[src/rtl/mutex_req_ctrl.sv]
// mutex_req_ctrl
//
// Synchronous requester front end for a two-input asynchronous mutex.
// Each of two local clients raises a level request. The block turns it into a
// four-phase r/g handshake toward the mutex, brings the returned grant into the
// clock domain through a two-flop synchronizer, and tracks ownership per channel.
// An optional hold timer forces release after HOLD_MAX owned cycles. Grant-line
// protocol violations raise a sticky error flag.
//
// Parameters
//   CW        width of the per-channel hold counters
//   HOLD_MAX  maximum owned cycles per grant (0 disables forced release)
//
// Ports
//   clk              system clock, all state on posedge
//   reset            synchronous active-high reset, clears all state
//   req1, req2       client level requests
//   rel1, rel2       single-cycle client release pulses (only honoured in OWN)
//   r1, r2           requests to the mutex (decoded from registered state)
//   g1, g2           asynchronous mutex grants
//   owned1, owned2   high while the channel owns the resource
//   forced1, forced2 one-cycle pulse in the last owned cycle of a timer release
//   proto_err        sticky grant-protocol violation flag
module mutex_req_ctrl #(
  parameter int unsigned     CW       = 8,
  parameter logic [CW-1:0]   HOLD_MAX = '0
) (
  input  logic clk,
  input  logic reset,
  input  logic req1,
  input  logic req2,
  input  logic rel1,
  input  logic rel2,
  output logic r1,
  output logic r2,
  input  logic g1,
  input  logic g2,
  output logic owned1,
  output logic owned2,
  output logic forced1,
  output logic forced2,
  output logic proto_err
);

  typedef enum logic [1:0] {
    IDLE = 2'd0,
    REQ  = 2'd1,
    OWN  = 2'd2,
    RET  = 2'd3
  } state_t;

  localparam logic [CW-1:0] HOLD_LAST = HOLD_MAX - CW'(1);
  localparam bit            HOLD_EN   = (HOLD_MAX != '0);

  logic [1:0] req_v;
  logic [1:0] rel_v;
  logic [1:0] g_v;

  assign req_v = {req2, req1};
  assign rel_v = {rel2, rel1};
  assign g_v   = {g2, g1};

  state_t        state_q    [2];
  state_t        state_d    [2];
  logic [CW-1:0] hold_cnt_q [2];
  logic [CW-1:0] hold_cnt_d [2];
  // Request withdrawn while waiting for the grant: finish the handshake via RET.
  logic [1:0]    drop_q;
  logic [1:0]    drop_d;
  logic [1:0]    sync_q;
  logic [1:0]    sync_d;
  logic [1:0]    gs_q;
  logic [1:0]    gs_d;
  logic          proto_err_q;
  logic          proto_err_d;

  logic [1:0]    r_v;
  logic [1:0]    owned_v;
  logic [1:0]    forced_v;

  always_ff @(posedge clk) begin
    if (reset) begin
      for (int i = 0; i < 2; i++) begin
        state_q[i]    <= IDLE;
        hold_cnt_q[i] <= '0;
      end
      drop_q      <= '0;
      sync_q      <= '0;
      gs_q        <= '0;
      proto_err_q <= 1'b0;
    end else begin
      for (int i = 0; i < 2; i++) begin
        state_q[i]    <= state_d[i];
        hold_cnt_q[i] <= hold_cnt_d[i];
      end
      drop_q      <= drop_d;
      sync_q      <= sync_d;
      gs_q        <= gs_d;
      proto_err_q <= proto_err_d;
    end
  end

  always_comb begin
    sync_d      = g_v;
    gs_d        = sync_q;
    // Both synchronized grants high at once means mutex exclusion is broken.
    proto_err_d = proto_err_q | (&gs_q);
    drop_d      = '0;
    r_v         = '0;
    owned_v     = '0;
    forced_v    = '0;
    for (int i = 0; i < 2; i++) begin
      state_d[i]    = state_q[i];
      hold_cnt_d[i] = '0;
      case (state_q[i])
        IDLE: begin
          // A grant with no request outstanding is a protocol fault; do not
          // start a new handshake on top of it.
          if (gs_q[i]) begin
            proto_err_d = 1'b1;
          end else if (req_v[i]) begin
            state_d[i] = REQ;
          end
        end
        REQ: begin
          r_v[i] = 1'b1;
          if (gs_q[i]) begin
            state_d[i] = (drop_q[i] || !req_v[i]) ? RET : OWN;
          end else begin
            drop_d[i] = drop_q[i] | ~req_v[i];
          end
        end
        OWN: begin
          r_v[i]        = 1'b1;
          owned_v[i]    = 1'b1;
          hold_cnt_d[i] = hold_cnt_q[i] + CW'(1);
          if (!gs_q[i]) begin
            // Grant vanished under us: flag it and still return to zero.
            proto_err_d = 1'b1;
            state_d[i]  = RET;
          end else if (rel_v[i] || !req_v[i]) begin
            // Client release wins over a coincident timer expiry.
            state_d[i] = RET;
          end else if (HOLD_EN && (hold_cnt_q[i] == HOLD_LAST)) begin
            state_d[i]  = RET;
            forced_v[i] = 1'b1;
          end
        end
        RET: begin
          if (!gs_q[i]) begin
            state_d[i] = IDLE;
          end
        end
        default: state_d[i] = IDLE;
      endcase
    end
  end

  assign r1        = r_v[0];
  assign r2        = r_v[1];
  assign owned1    = owned_v[0];
  assign owned2    = owned_v[1];
  assign forced1   = forced_v[0];
  assign forced2   = forced_v[1];
  assign proto_err = proto_err_q;

endmodule
[config.mk]
export PLATFORM = ihp-sg13g2
export DESIGN_NAME = mutex_req_ctrl
export DESIGN_NICKNAME = d
export VERILOG_FILES = /design/src/rtl/mutex_req_ctrl.sv
export SDC_FILE = /design/constraint.sdc
export NUM_CORES = 1
export LEC_CHECK = 0
export BUFFER_PORTS_ARGS = -buffer_cell sg13g2_buf_2
export CORE_AREA = 20 20 83 86
export DETAILED_ROUTE_END_ITERATION = 8
export DIE_AREA = 0 0 103 106
export PLACE_DENSITY = 0.45
export SYNTH_ARGS = -nofsm -noshare
export SYNTH_HDL_FRONTEND = slang
export SYNTH_SLANG_ARGS = --single-unit
[constraint.sdc]
create_clock -name clk -period 0.8 [get_ports clk]
set_input_delay 0.08 -clock clk [delete_from_list [all_inputs] [get_ports clk]]
set_output_delay 0.08 -clock clk [all_outputs]
set_load 0.1 [all_outputs]
---- Yosys cells after proc, flatten, opt, wreduce, memory -nomap -nowiden ----
Memories as Yosys holds them, arrays and structs flattened.
Cells that the tools add are included.
word-level totals
  logic and storage cells ................. 65
  bits in writable memories ............... 4
  flip-flop bits (word level) ............. 7
  memories kept ........................... 1
  output and inout port bits .............. 7
  latch bits .............................. 0
  bits in read-only memories .............. 0
cells by class
  multiply operators ...................... 0
  muxes and demuxes ....................... 31
  bitwise operators ....................... 9
  $add $sub $neg .......................... 0
  equality and inequality tests ........... 6
  order comparisons ....................... 0
  shift operators ......................... 0
  reduce and logical (&&, ||, !) cells .... 13
  divide/modulo/power cells ............... 0
memories
  name     depth  width  rd ports  clocked after memory_dff  wr ports  RTL line  source
  state_q  2      2      2         0                         2         63        state_t state_q [2];
operators by type and width
  kind                  count
  $mux W2               14
  $pmux W2 S4           2
  $mux W1               13
  $eq A2 B2 Y1 const B  4
  $reduce_or A3 Y1      2
  $or A1 B1 Y1          5
  $eq A2 B1 Y1 const B  2
  $logic_not A2 Y1      2
  $logic_or A1 B1 Y1    4
  $not A1 Y1            4
  $pmux W1 S2           2
  $reduce_or A2 Y1      2
  $logic_not A1 Y1      2
  $reduce_and A2 Y1     1

---- Logic depth before layout (Yosys ltp) ----
Gate-level depths: netlist of run 1.
  word-level depth ........................ 6
  depth in mapped cells ................... 3

---- Least setup slack after synthesis of run 1 ----
No wires, ideal clock.
  path type ............................... flip-flop to flip-flop
  from .................................... memory state_q[0][3] (netlist name)
  to ...................................... memory state_q[0][3] (netlist name)
  data arrival time ....................... 1.103 ns
  required time ........................... 0.673 ns
  path buffers ............................ 0
  stages on the path, launching flop included .. 4
  setup slack ............................. -0.430 ns
  cell sequence ........................... dfrbpq_1 nor2b_1 a21oi_1 nor2_1
RTL lines
  item                RTL line
  start: declaration  63

==> results of run 1 <==
state kept, by name, indices dropped and copies added, names as in the netlist:
name       cells
gs_d           2
state_q        4
drop_q         2
gs_q           2
proto_err      1
cells in the mapped netlist:
master / instances
tielo: 1
nor4_1: 1
dfrbpq_1: 11
o21ai_1: 4
nand2b_1: 7
buf_4: 1
xor2_1: 3
nand2_1: 1
buf_1: 2
and4_1: 1
nor2_1: 2
tiehi: 1
and2_1: 1
inv_1: 6
a21oi_1: 5
a221oi_1: 3
inv_4: 1
a21o_1: 1
nor2b_1: 5
kinds of logic (layout without fill, tap and decap cells):
logic type                Yosys count  after routing
and+or+nand+nor                    18             18
other                               2             13
xor gates and xnor gates            3              3
DFF                                11             11
buffers and inverters              10             30
AOI/OAI and AO/OA                  13             13
placed cells by master (no fill, tap or decap):
master,Yosys,layout
inv_1,6,7
tielo,1,2
nor2b_2,0,1
a21o_1,1,1
o21ai_1,4,4
dfrbpq_1,11,7
a221oi_1,3,3
nor2b_1,5,4
and2_1,1,1
nor4_1,1,1
nand2b_1,7,7
buf_8,0,4
inv_4,1,1
buf_1,2,7
xor2_1,3,3
nor2_1,2,2
tiehi,1,11
buf_2,0,11
and4_1,1,1
dfrbpq_2,0,4
a21oi_1,5,5
nand2_1,1,1
layout make-up:
class                           count  area share, %
Multi-Input combinational cell     34          27.26
Timing Repair Buffer               19          16.95
Clock inverter                      1         0.4237
Sequential cell                    11          42.51
Clock buffer                        3          2.119
Tie cell                           13          7.345
Inverter                            7          3.390
per-layer routing:
metal   global-route usage [%]  up-vias  part of all wire [%]
Metal2                   6.391      165                    58
Metal4                       0        0                   2.1
Metal1                       -      242                     -
Metal3                   3.325        7                    40
Metal5                       0        -                     0
stage by stage:
stage / setup slack [ns] / std cells
after global routing: -0.02808 / 88
final: 0.02251 / 88
after detailed placement: 0.1251 / 78
after global placement: 0.1438 / 78
after CTS: -0.004656 / 82
after floorplan: -0.1628 / 68
worst max path at each step:
stage	from	to	slack, ns
final	state_q[0][2]	r2	0.02
after global routing	state_q[0][2]	r2	-0.03
after CTS	state_q[0][2]	r2	-0.005
after detailed placement	gs_q[1]	proto_err	0.13
after global placement	gs_q[1]	proto_err	0.14
after floorplan	state_q[0][2]	r2	-0.16
worst max-delay path: cells and delay by family (launching register included):
family    cells  cell delay, ns
flops         1            0.23
xor+xnor      1            0.16
buf+inv       1            0.14
power by group:
part	internal (W)	switching, W
Combinational	0.0000682	0.000125
Sequential	0.000774	0.0000139
Clock	0.0000789	0.000121
repair_timing:
| action | CTS | global route |
|---|---|---|
| setup buffers | 0 | 6 |
| pin swaps | 1 | 2 |
| cloned | 0 | 0 |
| gates resized for setup | 7 | 1 |
| setup endpoints to repair | 4 | 4 |
| hold endpoints to repair | 0 | 0 |
==> impl_metrics.py, run 1 <==
metrics = {
    "sta": {
        "setup_viol": 0,
        "setup_tns_ns": 0,
        "rsz0062_at_grt": "yes",
        "max-slew-margin-rel_pct": 91.39,
        "min_period_ns": 0.7775,
        "drv_fanout": 0,
        "worst_pin_slew_ns": 0.2160,
        "hold_ws_ns": 0.05645,
        "finalHoldViolCount": 0,
        "min_period_over_period_pct": 97.19,
        "fin_skew_ns": 0.0004046,
        "max_freq_ghz": 1.286,
        "drv_slew": 0,
    },
    "critical_path": {
        "crit_chain": "xor2_1, buf_8",
        "worstSetupEndpointType": "output pin",
        "start_kind": "register",
        "r2r-start": "state_q[0][2]",
        "cp_slowest_cell": "dfrbpq_2",
        "crit_arrival_ns": 0.70,
        "r2r_slack_ns": 0.08,
        "crit_fanout": 5,
        "worstReg2RegEnd": "drop_q[1]",
        "max_stage_delay_ns": 0.23,
        "reg2reg_depth": 4,
        "path_class": "register to output pin",
        "cp.required_ns": 0.72,
    },
    "die": {
        "fp.dieW_um": 103,
        "core_um2": 3774,
        "io_pins": 15,
        "tap_cells": 0,
        "die_h_um": 106,
        "start_util_pct": 25.77,
        "rows": 16,
        "die-area_um2": 10920,
    },
    "min_path": {
        "min-delay-start": "g2",
        "whs_path_depth": 2,
        "min_path_type": "primary input to register",
        "min_to": "gs_d[1]",
    },
    "routing": {
        "routed-wl-metal3_um": 654,
        "drc": 0,
        "wl_metal4_um": 35,
        "drtIter0Drc": 6,
        "ant_nets": 0,
        "firstDrtPassIters": 4,
        "via_count": 414,
        "wl_metal2_um": 957,
        "wl_per_cell_um": 18.70,
        "finalWirelength_um": 1646,
        "vias_per_cell": 4.705,
    },
    "cells_and_area": {
        "final_area_um2": 1285,
        "multi_input_area_um2": 350.2,
        "diodes": 0,
        "final_util_pct": 34.04,
        "syn2layout_area_growth_pct": 32.09,
        "drive_gt1_share_pct": 23.86,
        "nets": 97,
        "ff_latch_area_um2": 546.1,
        "num-fill-cells": 265,
    },
    "synth": {
        "synth_compound_area_share_pct": 14.18,
        "ys_warn_count": 1,
        "synth_top_area_cell": "dfrbpq_1",
        "ys_seq_elements": 11,
        "synth_cells": 57,
        "yosysSeqAreaShare_pct": 55.41,
        "synth_xor_area_share_pct": 4.478,
        "synthMuxAreaShare_pct": 0,
        "synth-simple-area-share_pct": 16.98,
        "synth_comb_area_leader": "simple AND/OR/NAND/NOR gates",
        "syn_area_per_cell_um2": 17.06,
        "synth_area_um2": 972.5,
        "synth_top_area_share_pct": 55.41,
        "synth_area_leaders": "dfrbpq_1, nand2b_1, a21oi_1",
        "ys_types": 19,
    },
    "clock_network": {
        "clk_latency_ns": 0.17,
        "cts_tree": "built",
        "cts_max_path_buffers": 2,
        "cts_hold_repair.buffers": 0,
        "root_buffer": "buf_2",
        "clk_pin_slew_worst_paths_ns": 0.07,
        "cts.sinks": 11,
        "cts_made_buffers": 3,
        "cts_htree_levels": 1,
    },
    "global_routing": {
        "overflow": 0,
        "grt_pass1_vias": 412,
        "antenna_found_initial": 0,
        "grt_usage_pct": 2.312,
        "grt_max_degree": 8,
        "grt_pass1_wl_um": 2599,
    },
    "placement": {
        "gp_congestion": 0.4784,
        "io_buffer_count": 12,
        "placed_area_um2": 1150,
        "dp_hpwl_um": 1230,
    },
    "power_and_ir_drop": {
        "pwr_density_cell_nw_per_um2": 919.3,
        "p_total_w": 0.001181,
        "peakVddDrop_uv": 6117,
        "p_leak_nw": 158.7,
    },
    "status": {
        "status": "completed",
    },
    "job": {
        "cap_violations": 0,
    },
}
(Power assumes the default switching activity.)
==> inputs of run 2 (changes only) <==
--- a/config.mk
+++ b/config.mk
@@ -5,11 +5,12 @@
 export SDC_FILE = /design/constraint.sdc
 export NUM_CORES = 1
 export LEC_CHECK = 0
+export ABC_AREA = 1
 export BUFFER_PORTS_ARGS = -buffer_cell sg13g2_buf_2
 export CORE_AREA = 20 20 83 86
 export DETAILED_ROUTE_END_ITERATION = 8
 export DIE_AREA = 0 0 103 106
-export PLACE_DENSITY = 0.45
+export PLACE_DENSITY = 0.48
 export SYNTH_ARGS = -nofsm -noshare
 export SYNTH_HDL_FRONTEND = slang
 export SYNTH_SLANG_ARGS = --single-unit
==> run 2 against run 1 <==
Highest routed layer unchanged; the run now ends with negative setup slack unresolved; via count rose by 22%; non-clock buffer count rose by 6; core utilization rose by 3.8 points.
==> impl_metrics.py, run 2 <==
metrics = {
    "critical_path": {
        "crit_fanout": 4,
        "worstSetupEndpointType": "output pin",
        "path_class": "register to output pin",
        "cp.required_ns": 0.72,
        "start_kind": "register",
        "max_stage_delay_ns": 0.21,
        "crit_arrival_ns": 0.73,
        "crit_chain": "inv_4, nor2_2, nand2b_2, buf_8",
        "cp_slowest_cell": "dfrbpq_2",
    },
    "synth": {
        "synth_common_cells": "dfrbpq_1, a21oi_1, nor2_1, nor2b_1, inv_1",
        "yosysSeqAreaShare_pct": 50.09,
        "synth_top_area_share_pct": 50.09,
        "ys_types": 23,
        "ys_seq_elements": 11,
        "synth_area_um2": 1076,
        "syn_area_per_cell_um2": 15.37,
        "synth_top_area_cell": "dfrbpq_1",
        "yosys_most_used_dff": "dfrbpq_1",
        "synth.most_common_cell": "dfrbpq_1",
        "synth_area_leaders": "dfrbpq_1, a21oi_1, nor2b_1",
        "ys_warn_count": 1,
        "synth_cells": 70,
    },
    "job": {
        "cap_violations": 0,
    },
    "routing": {
        "drc": 0,
        "ant_nets": 0,
        "drtIter0Drc": 27,
        "firstDrtPassIters": 4,
        "vias_per_cell": 4.720,
        "wl_per_cell_um": 17.86,
        "via_count": 505,
        "finalWirelength_um": 1911,
    },
    "cells_and_area": {
        "diodes": 0,
        "layout_common_cells": "buf_2, tiehi, buf_1",
        "top_register": "state_q",
        "final_area_um2": 1430,
        "drive_gt1_share_pct": 32.71,
        "largest_register_ffs": 4,
        "nets": 116,
        "final_util_pct": 37.88,
        "layout_commonest_cell": "buf_2",
        "syn2layout_area_growth_pct": 32.88,
    },
    "placement": {
        "placed_area_um2": 1257,
        "io_buffer_count": 12,
        "dp_hpwl_um": 1388,
        "gp_congestion": 0.4741,
    },
    "status": {
        "status": "finished, violations left",
        "violations": "negative setup slack",
    },
    "sta": {
        "min_period_ns": 0.8064,
        "postLayoutSetupSlackWorst_ns": -0.006449,
        "max-slew-margin-rel_pct": 91.44,
        "min_period_over_period_pct": 100.8,
        "worst_pin_slew_ns": 0.2147,
        "drv_slew": 0,
        "setup_viol": 2,
        "drv_fanout": 0,
        "rsz0062_at_grt": "yes",
        "max_freq_ghz": 1.240,
        "fin_skew_ns": 0.0004523,
        "finalHoldViolCount": 0,
    },
    "die": {
        "fp.dieW_um": 103,
        "start_util_pct": 28.51,
        "die-area_um2": 10920,
        "core_um2": 3774,
        "io_pins": 15,
        "tap_cells": 0,
        "die_h_um": 106,
        "rows": 16,
    },
    "clock_network": {
        "root_buffer": "buf_2",
        "clk_pin_slew_worst_paths_ns": 0.07,
        "cts_max_path_buffers": 2,
        "clk_latency_ns": 0.16,
        "cts_made_buffers": 3,
        "cts_htree_levels": 1,
        "cts_tree": "built",
        "cts.sinks": 11,
    },
    "global_routing": {
        "overflow": 0,
        "grt_pass1_wl_um": 2937,
        "grt_usage_pct": 2.553,
        "grt_max_degree": 9,
        "antenna_found_initial": 0,
        "grt_pass1_vias": 481,
    },
    "power_and_ir_drop": {
        "p_leak_nw": 151.9,
        "peakVddDrop_uv": 3672,
        "pwr_density_cell_nw_per_um2": 1178,
    },
    "min_path": {
        "min_path_type": "primary input to register",
    },
}
==> run 2: path summary, 6_finish.rpt <==
path                               startpoint             to  slack [ns]  cells after the start
worst min-delay path                       g2        gs_d[1]        0.06                      2
worst max-delay path            state_q[0][3]             r2      -0.006                      4
worst max register to register  state_q[0][2]  state_q[0][2]        0.01                      5
worst min register to register        gs_d[1]        gs_q[1]        0.27                      1
==> run 2: routing by layer <==
metal	vias up	global-route usage (%)	routed length [um]
Metal5	-	0	0
Metal4	0	0	42
Metal3	11	3.423	726
Metal2	205	7.402	1143
Metal1	289	-	-
==> run 2: through the flow <==
stage	std cells	total power [W]	TNS, ns	hold WS, ns	setup slack [ns]
finish	107	0.001684	-0.01161	0.05846	-0.006449
global route	107	0.001753	-0.2396	0.04164	-0.06122
CTS	101	0.001659	-0.04030	0.05019	-0.02420
detailed placement	93	0.001375	0	0.2360	0.01675
global placement	93	0.001376	0	0.2342	0.008232
floorplan	81	0.001281	-2.240	0.1689	-0.5528
==> run 2: timing repair <==
action / 4_1_cts / 5_1_grt
setup buffers: 4 / 6
endpoints found under the setup margin: 6 / 8
hold buffers: 0 / 0
pin swaps: 1 / 1
gates resized for setup: 7 / 5
gates cloned: 0 / 0
==> run 2: power breakdown <==
part           switching (W)  total (W)  internal, W
logic               0.000395   0.000625     0.000230
clock network       0.000116   0.000195    0.0000788
registers          0.0000379   0.000864     0.000826
total               0.000549    0.00168      0.00114
==> run 2: cells by family (layout without fill, tap and decap cells) <==
group           Yosys count  in the layout  share of synthesized area, %
flops                    11             11                         50.09
buf+inv                  12             38                         9.275
compound gates           14             14                         12.48
xor+xnor                  1              1                         1.349
simple gates             30             30                         25.46
other cells               2             13                         1.349
==> run 2: layout make-up <==
| type | count | area (um2) |
|---|---|---|
| Timing Repair Buffer | 25 | 250.4 |
| Clock inverter | 1 | 5.443 |
| Multi-Input combinational cell | 45 | 439.1 |
| Clock buffer | 3 | 27.22 |
| Tie cell | 13 | 94.35 |
| Inverter | 9 | 65.32 |
| Fill cell | 248 | 2344 |
| Sequential cell | 11 | 547.9 |
==> run 2: critical path, delay by kind of cell (launching register included) <==
kind,cells,cell delay (ns)
DFF,1,0.21
and+or+nand+nor,2,0.20
buffers and inverters,2,0.14
==> inputs of run 3 (changes only) <==
--- a/config.mk
+++ b/config.mk
@@ -11,6 +11,7 @@
 export DETAILED_ROUTE_END_ITERATION = 8
 export DIE_AREA = 0 0 103 106
 export PLACE_DENSITY = 0.48
+export SETUP_SLACK_MARGIN = 0.02
 export SYNTH_ARGS = -nofsm -noshare
 export SYNTH_HDL_FRONTEND = slang
 export SYNTH_SLANG_ARGS = --single-unit
==> run 3 against run 2 <==
The flow now finishes without violations; setup slack gained 0.015 ns; design area grew 4.8%; core utilization grew 1.8 points; total power grew 3.2%; critical path depth shrank 1; first-iteration DRC count grew 22%.
==> impl_metrics.py, run 3 (synthesis gave the netlist of run 2 again) <==
metrics = {
    "status": {
        "status": "completed",
    },
    "clock_network": {
        "clk_pin_slew_worst_paths_ns": 0.07,
        "cts_htree_levels": 1,
        "cts.sinks": 11,
        "cts_max_path_buffers": 2,
        "cts_made_buffers": 3,
        "cts_hold_repair.buffers": 0,
        "root_buffer": "buf_2",
        "cts_tree": "built",
        "clk_latency_ns": 0.16,
    },
    "sta": {
        "finalHoldViolCount": 0,
        "worst_pin_slew_ns": 0.2154,
        "fin_skew_ns": 0.001052,
        "max-slew-margin-rel_pct": 91.41,
        "min_period_over_period_pct": 98.87,
        "rsz0062_at_grt": "yes",
        "drv_slew": 0,
        "min_period_ns": 0.7910,
        "max_freq_ghz": 1.264,
        "drv_fanout": 0,
        "setup_viol": 0,
    },
    "placement": {
        "io_buffer_count": 12,
        "gp_congestion": 0.4741,
        "dp_hpwl_um": 1388,
        "dp_cells": 93,
    },
    "routing": {
        "vias_per_cell": 4.722,
        "via_count": 510,
        "ant_nets": 0,
        "firstDrtPassIters": 4,
        "wl_per_cell_um": 17.78,
        "drc": 0,
        "finalWirelength_um": 1920,
        "drtIter0Drc": 33,
    },
    "cells_and_area": {
        "nets": 117,
        "top_register": "state_q",
        "syn2layout_area_growth_pct": 39.29,
        "drive_gt1_share_pct": 35.19,
        "fin_cells": 108,
        "largest_register_ffs": 4,
        "layout_common_cells": "buf_2, tiehi, buf_1",
        "diodes": 0,
        "final_util_pct": 39.71,
        "layout_commonest_cell": "buf_2",
    },
    "power_and_ir_drop": {
        "peakVddDrop_uv": 6001,
        "clkPwrFrac_pct": 11.1,
        "intPower_w": 0.001183,
        "p_leak_nw": 150.6,
        "pwr_density_cell_nw_per_um2": 1160,
        "seq_power_share_pct": 49.6,
        "power_switching_w": 0.0005558,
        "pwr-share-comb_pct": 39.3,
        "sw_frac_of_total_pct": 31.97,
    },
    "die": {
        "rows": 16,
        "die_h_um": 106,
        "io_pins": 15,
        "die-area_um2": 10920,
        "fp.dieW_um": 103,
        "start_util_pct": 28.51,
        "tap_cells": 0,
        "core_um2": 3774,
    },
    "critical_path": {
        "cp_slowest_cell": "buf_2",
        "crit_chain": "inv_4, nor2_2, buf_2",
        "cpLargestDelayFamily": "buffers and inverters",
        "start_kind": "register",
        "path_class": "register to output pin",
        "crit_arrival_ns": 0.71,
        "worstSetupEndpointType": "output pin",
        "max_stage_delay_ns": 0.23,
        "cp.required_ns": 0.72,
        "critPathBufInv": 2,
        "crit_fanout": 4,
    },
    "global_routing": {
        "grt_max_degree": 9,
        "grt_pass1_vias": 486,
        "grt_pass1_wl_um": 2944,
        "grt_usage_pct": 2.562,
        "overflow": 0,
        "antenna_found_initial": 0,
    },
    "min_path": {
        "min_path_type": "primary input to register",
    },
    "job": {
        "cap_violations": 0,
    },
}
## run 3: per-stage QoR
step,TNS [ns],power (W),setup slack (ns),hold slack (ns),cell area (um2)
2_1_floorplan,-2.240,0.001281,-0.5528,0.1689,1165
3_3_place_gp,0,0.001376,0.008232,0.2342,1257
3_5_place_dp,0,0.001375,0.01675,0.2360,1257
4_1_cts,-0.01351,0.001668,-0.01087,0.05020,1390
5_1_grt,-0.1951,0.001809,-0.04355,0.04164,1499
6_report,0,0.001738,0.009012,0.05890,1499
## run 3: power groups by stage
stage | clock [W] | combinational (W) | sequential [W]
3_3_place_gp | 0 | 0.000493 | 0.000884
4_1_cts | 0.000204 | 0.000602 | 0.000862
5_1_grt | 0.000224 | 0.000720 | 0.000865
6_report | 0.000193 | 0.000683 | 0.000862
3_5_place_dp | 0 | 0.000493 | 0.000882
2_1_floorplan | 0 | 0.000370 | 0.000911
## run 3: what timing repair did
action / CTS / global route
resized for setup: 8 / 9
setup endpoints to repair: 6 / 8
pin swaps: 2 / 2
setup buffers: 7 / 4
## run 3: layout make-up
class / count / area (um2)
tie: 13 / 94.35
sequential: 11 / 547.9
inverter: 9 / 65.32
fill: 242 / 2275
multi-input combinational: 45 / 448.2
clock inverter: 1 / 5.443
timing repair buffer: 26 / 310.3
clock buffer: 3 / 27.22
## run 3: worst paths after layout
check | cells past startpoint | start | to | slack, ns
worst max-delay path | 3 | state_q[0][3] | owned2 | 0.009
worst min-delay path | 2 | g2 | gs_d[1] | 0.06
worst max register to register | 6 | state_q[0][1] | state_q[0][0] | 0.009
worst min register to register | 1 | gs_d[0] | gs_q[0] | 0.27
## run 3: worst reg2reg max path, stage delays in order (launching register included)
cell	delay [ns]
dfrbpq_2	0.22
inv_4	0.03
nor2_2	0.08
nor2b_2	0.12
nor2_2	0.05
a21oi_2	0.07
nor2b_1	0.10
## run 3: routing by layer
metal | global-route usage (%) | wire length, um | vias to the layer above | part of all wire [%]
Metal3 | 3.456 | 741 | 14 | 39
Metal1 | - | - | 292 | -
Metal2 | 7.402 | 1116 | 204 | 58
Metal5 | 0 | 0 | - | 0
Metal4 | 0 | 62 | 0 | 3.2
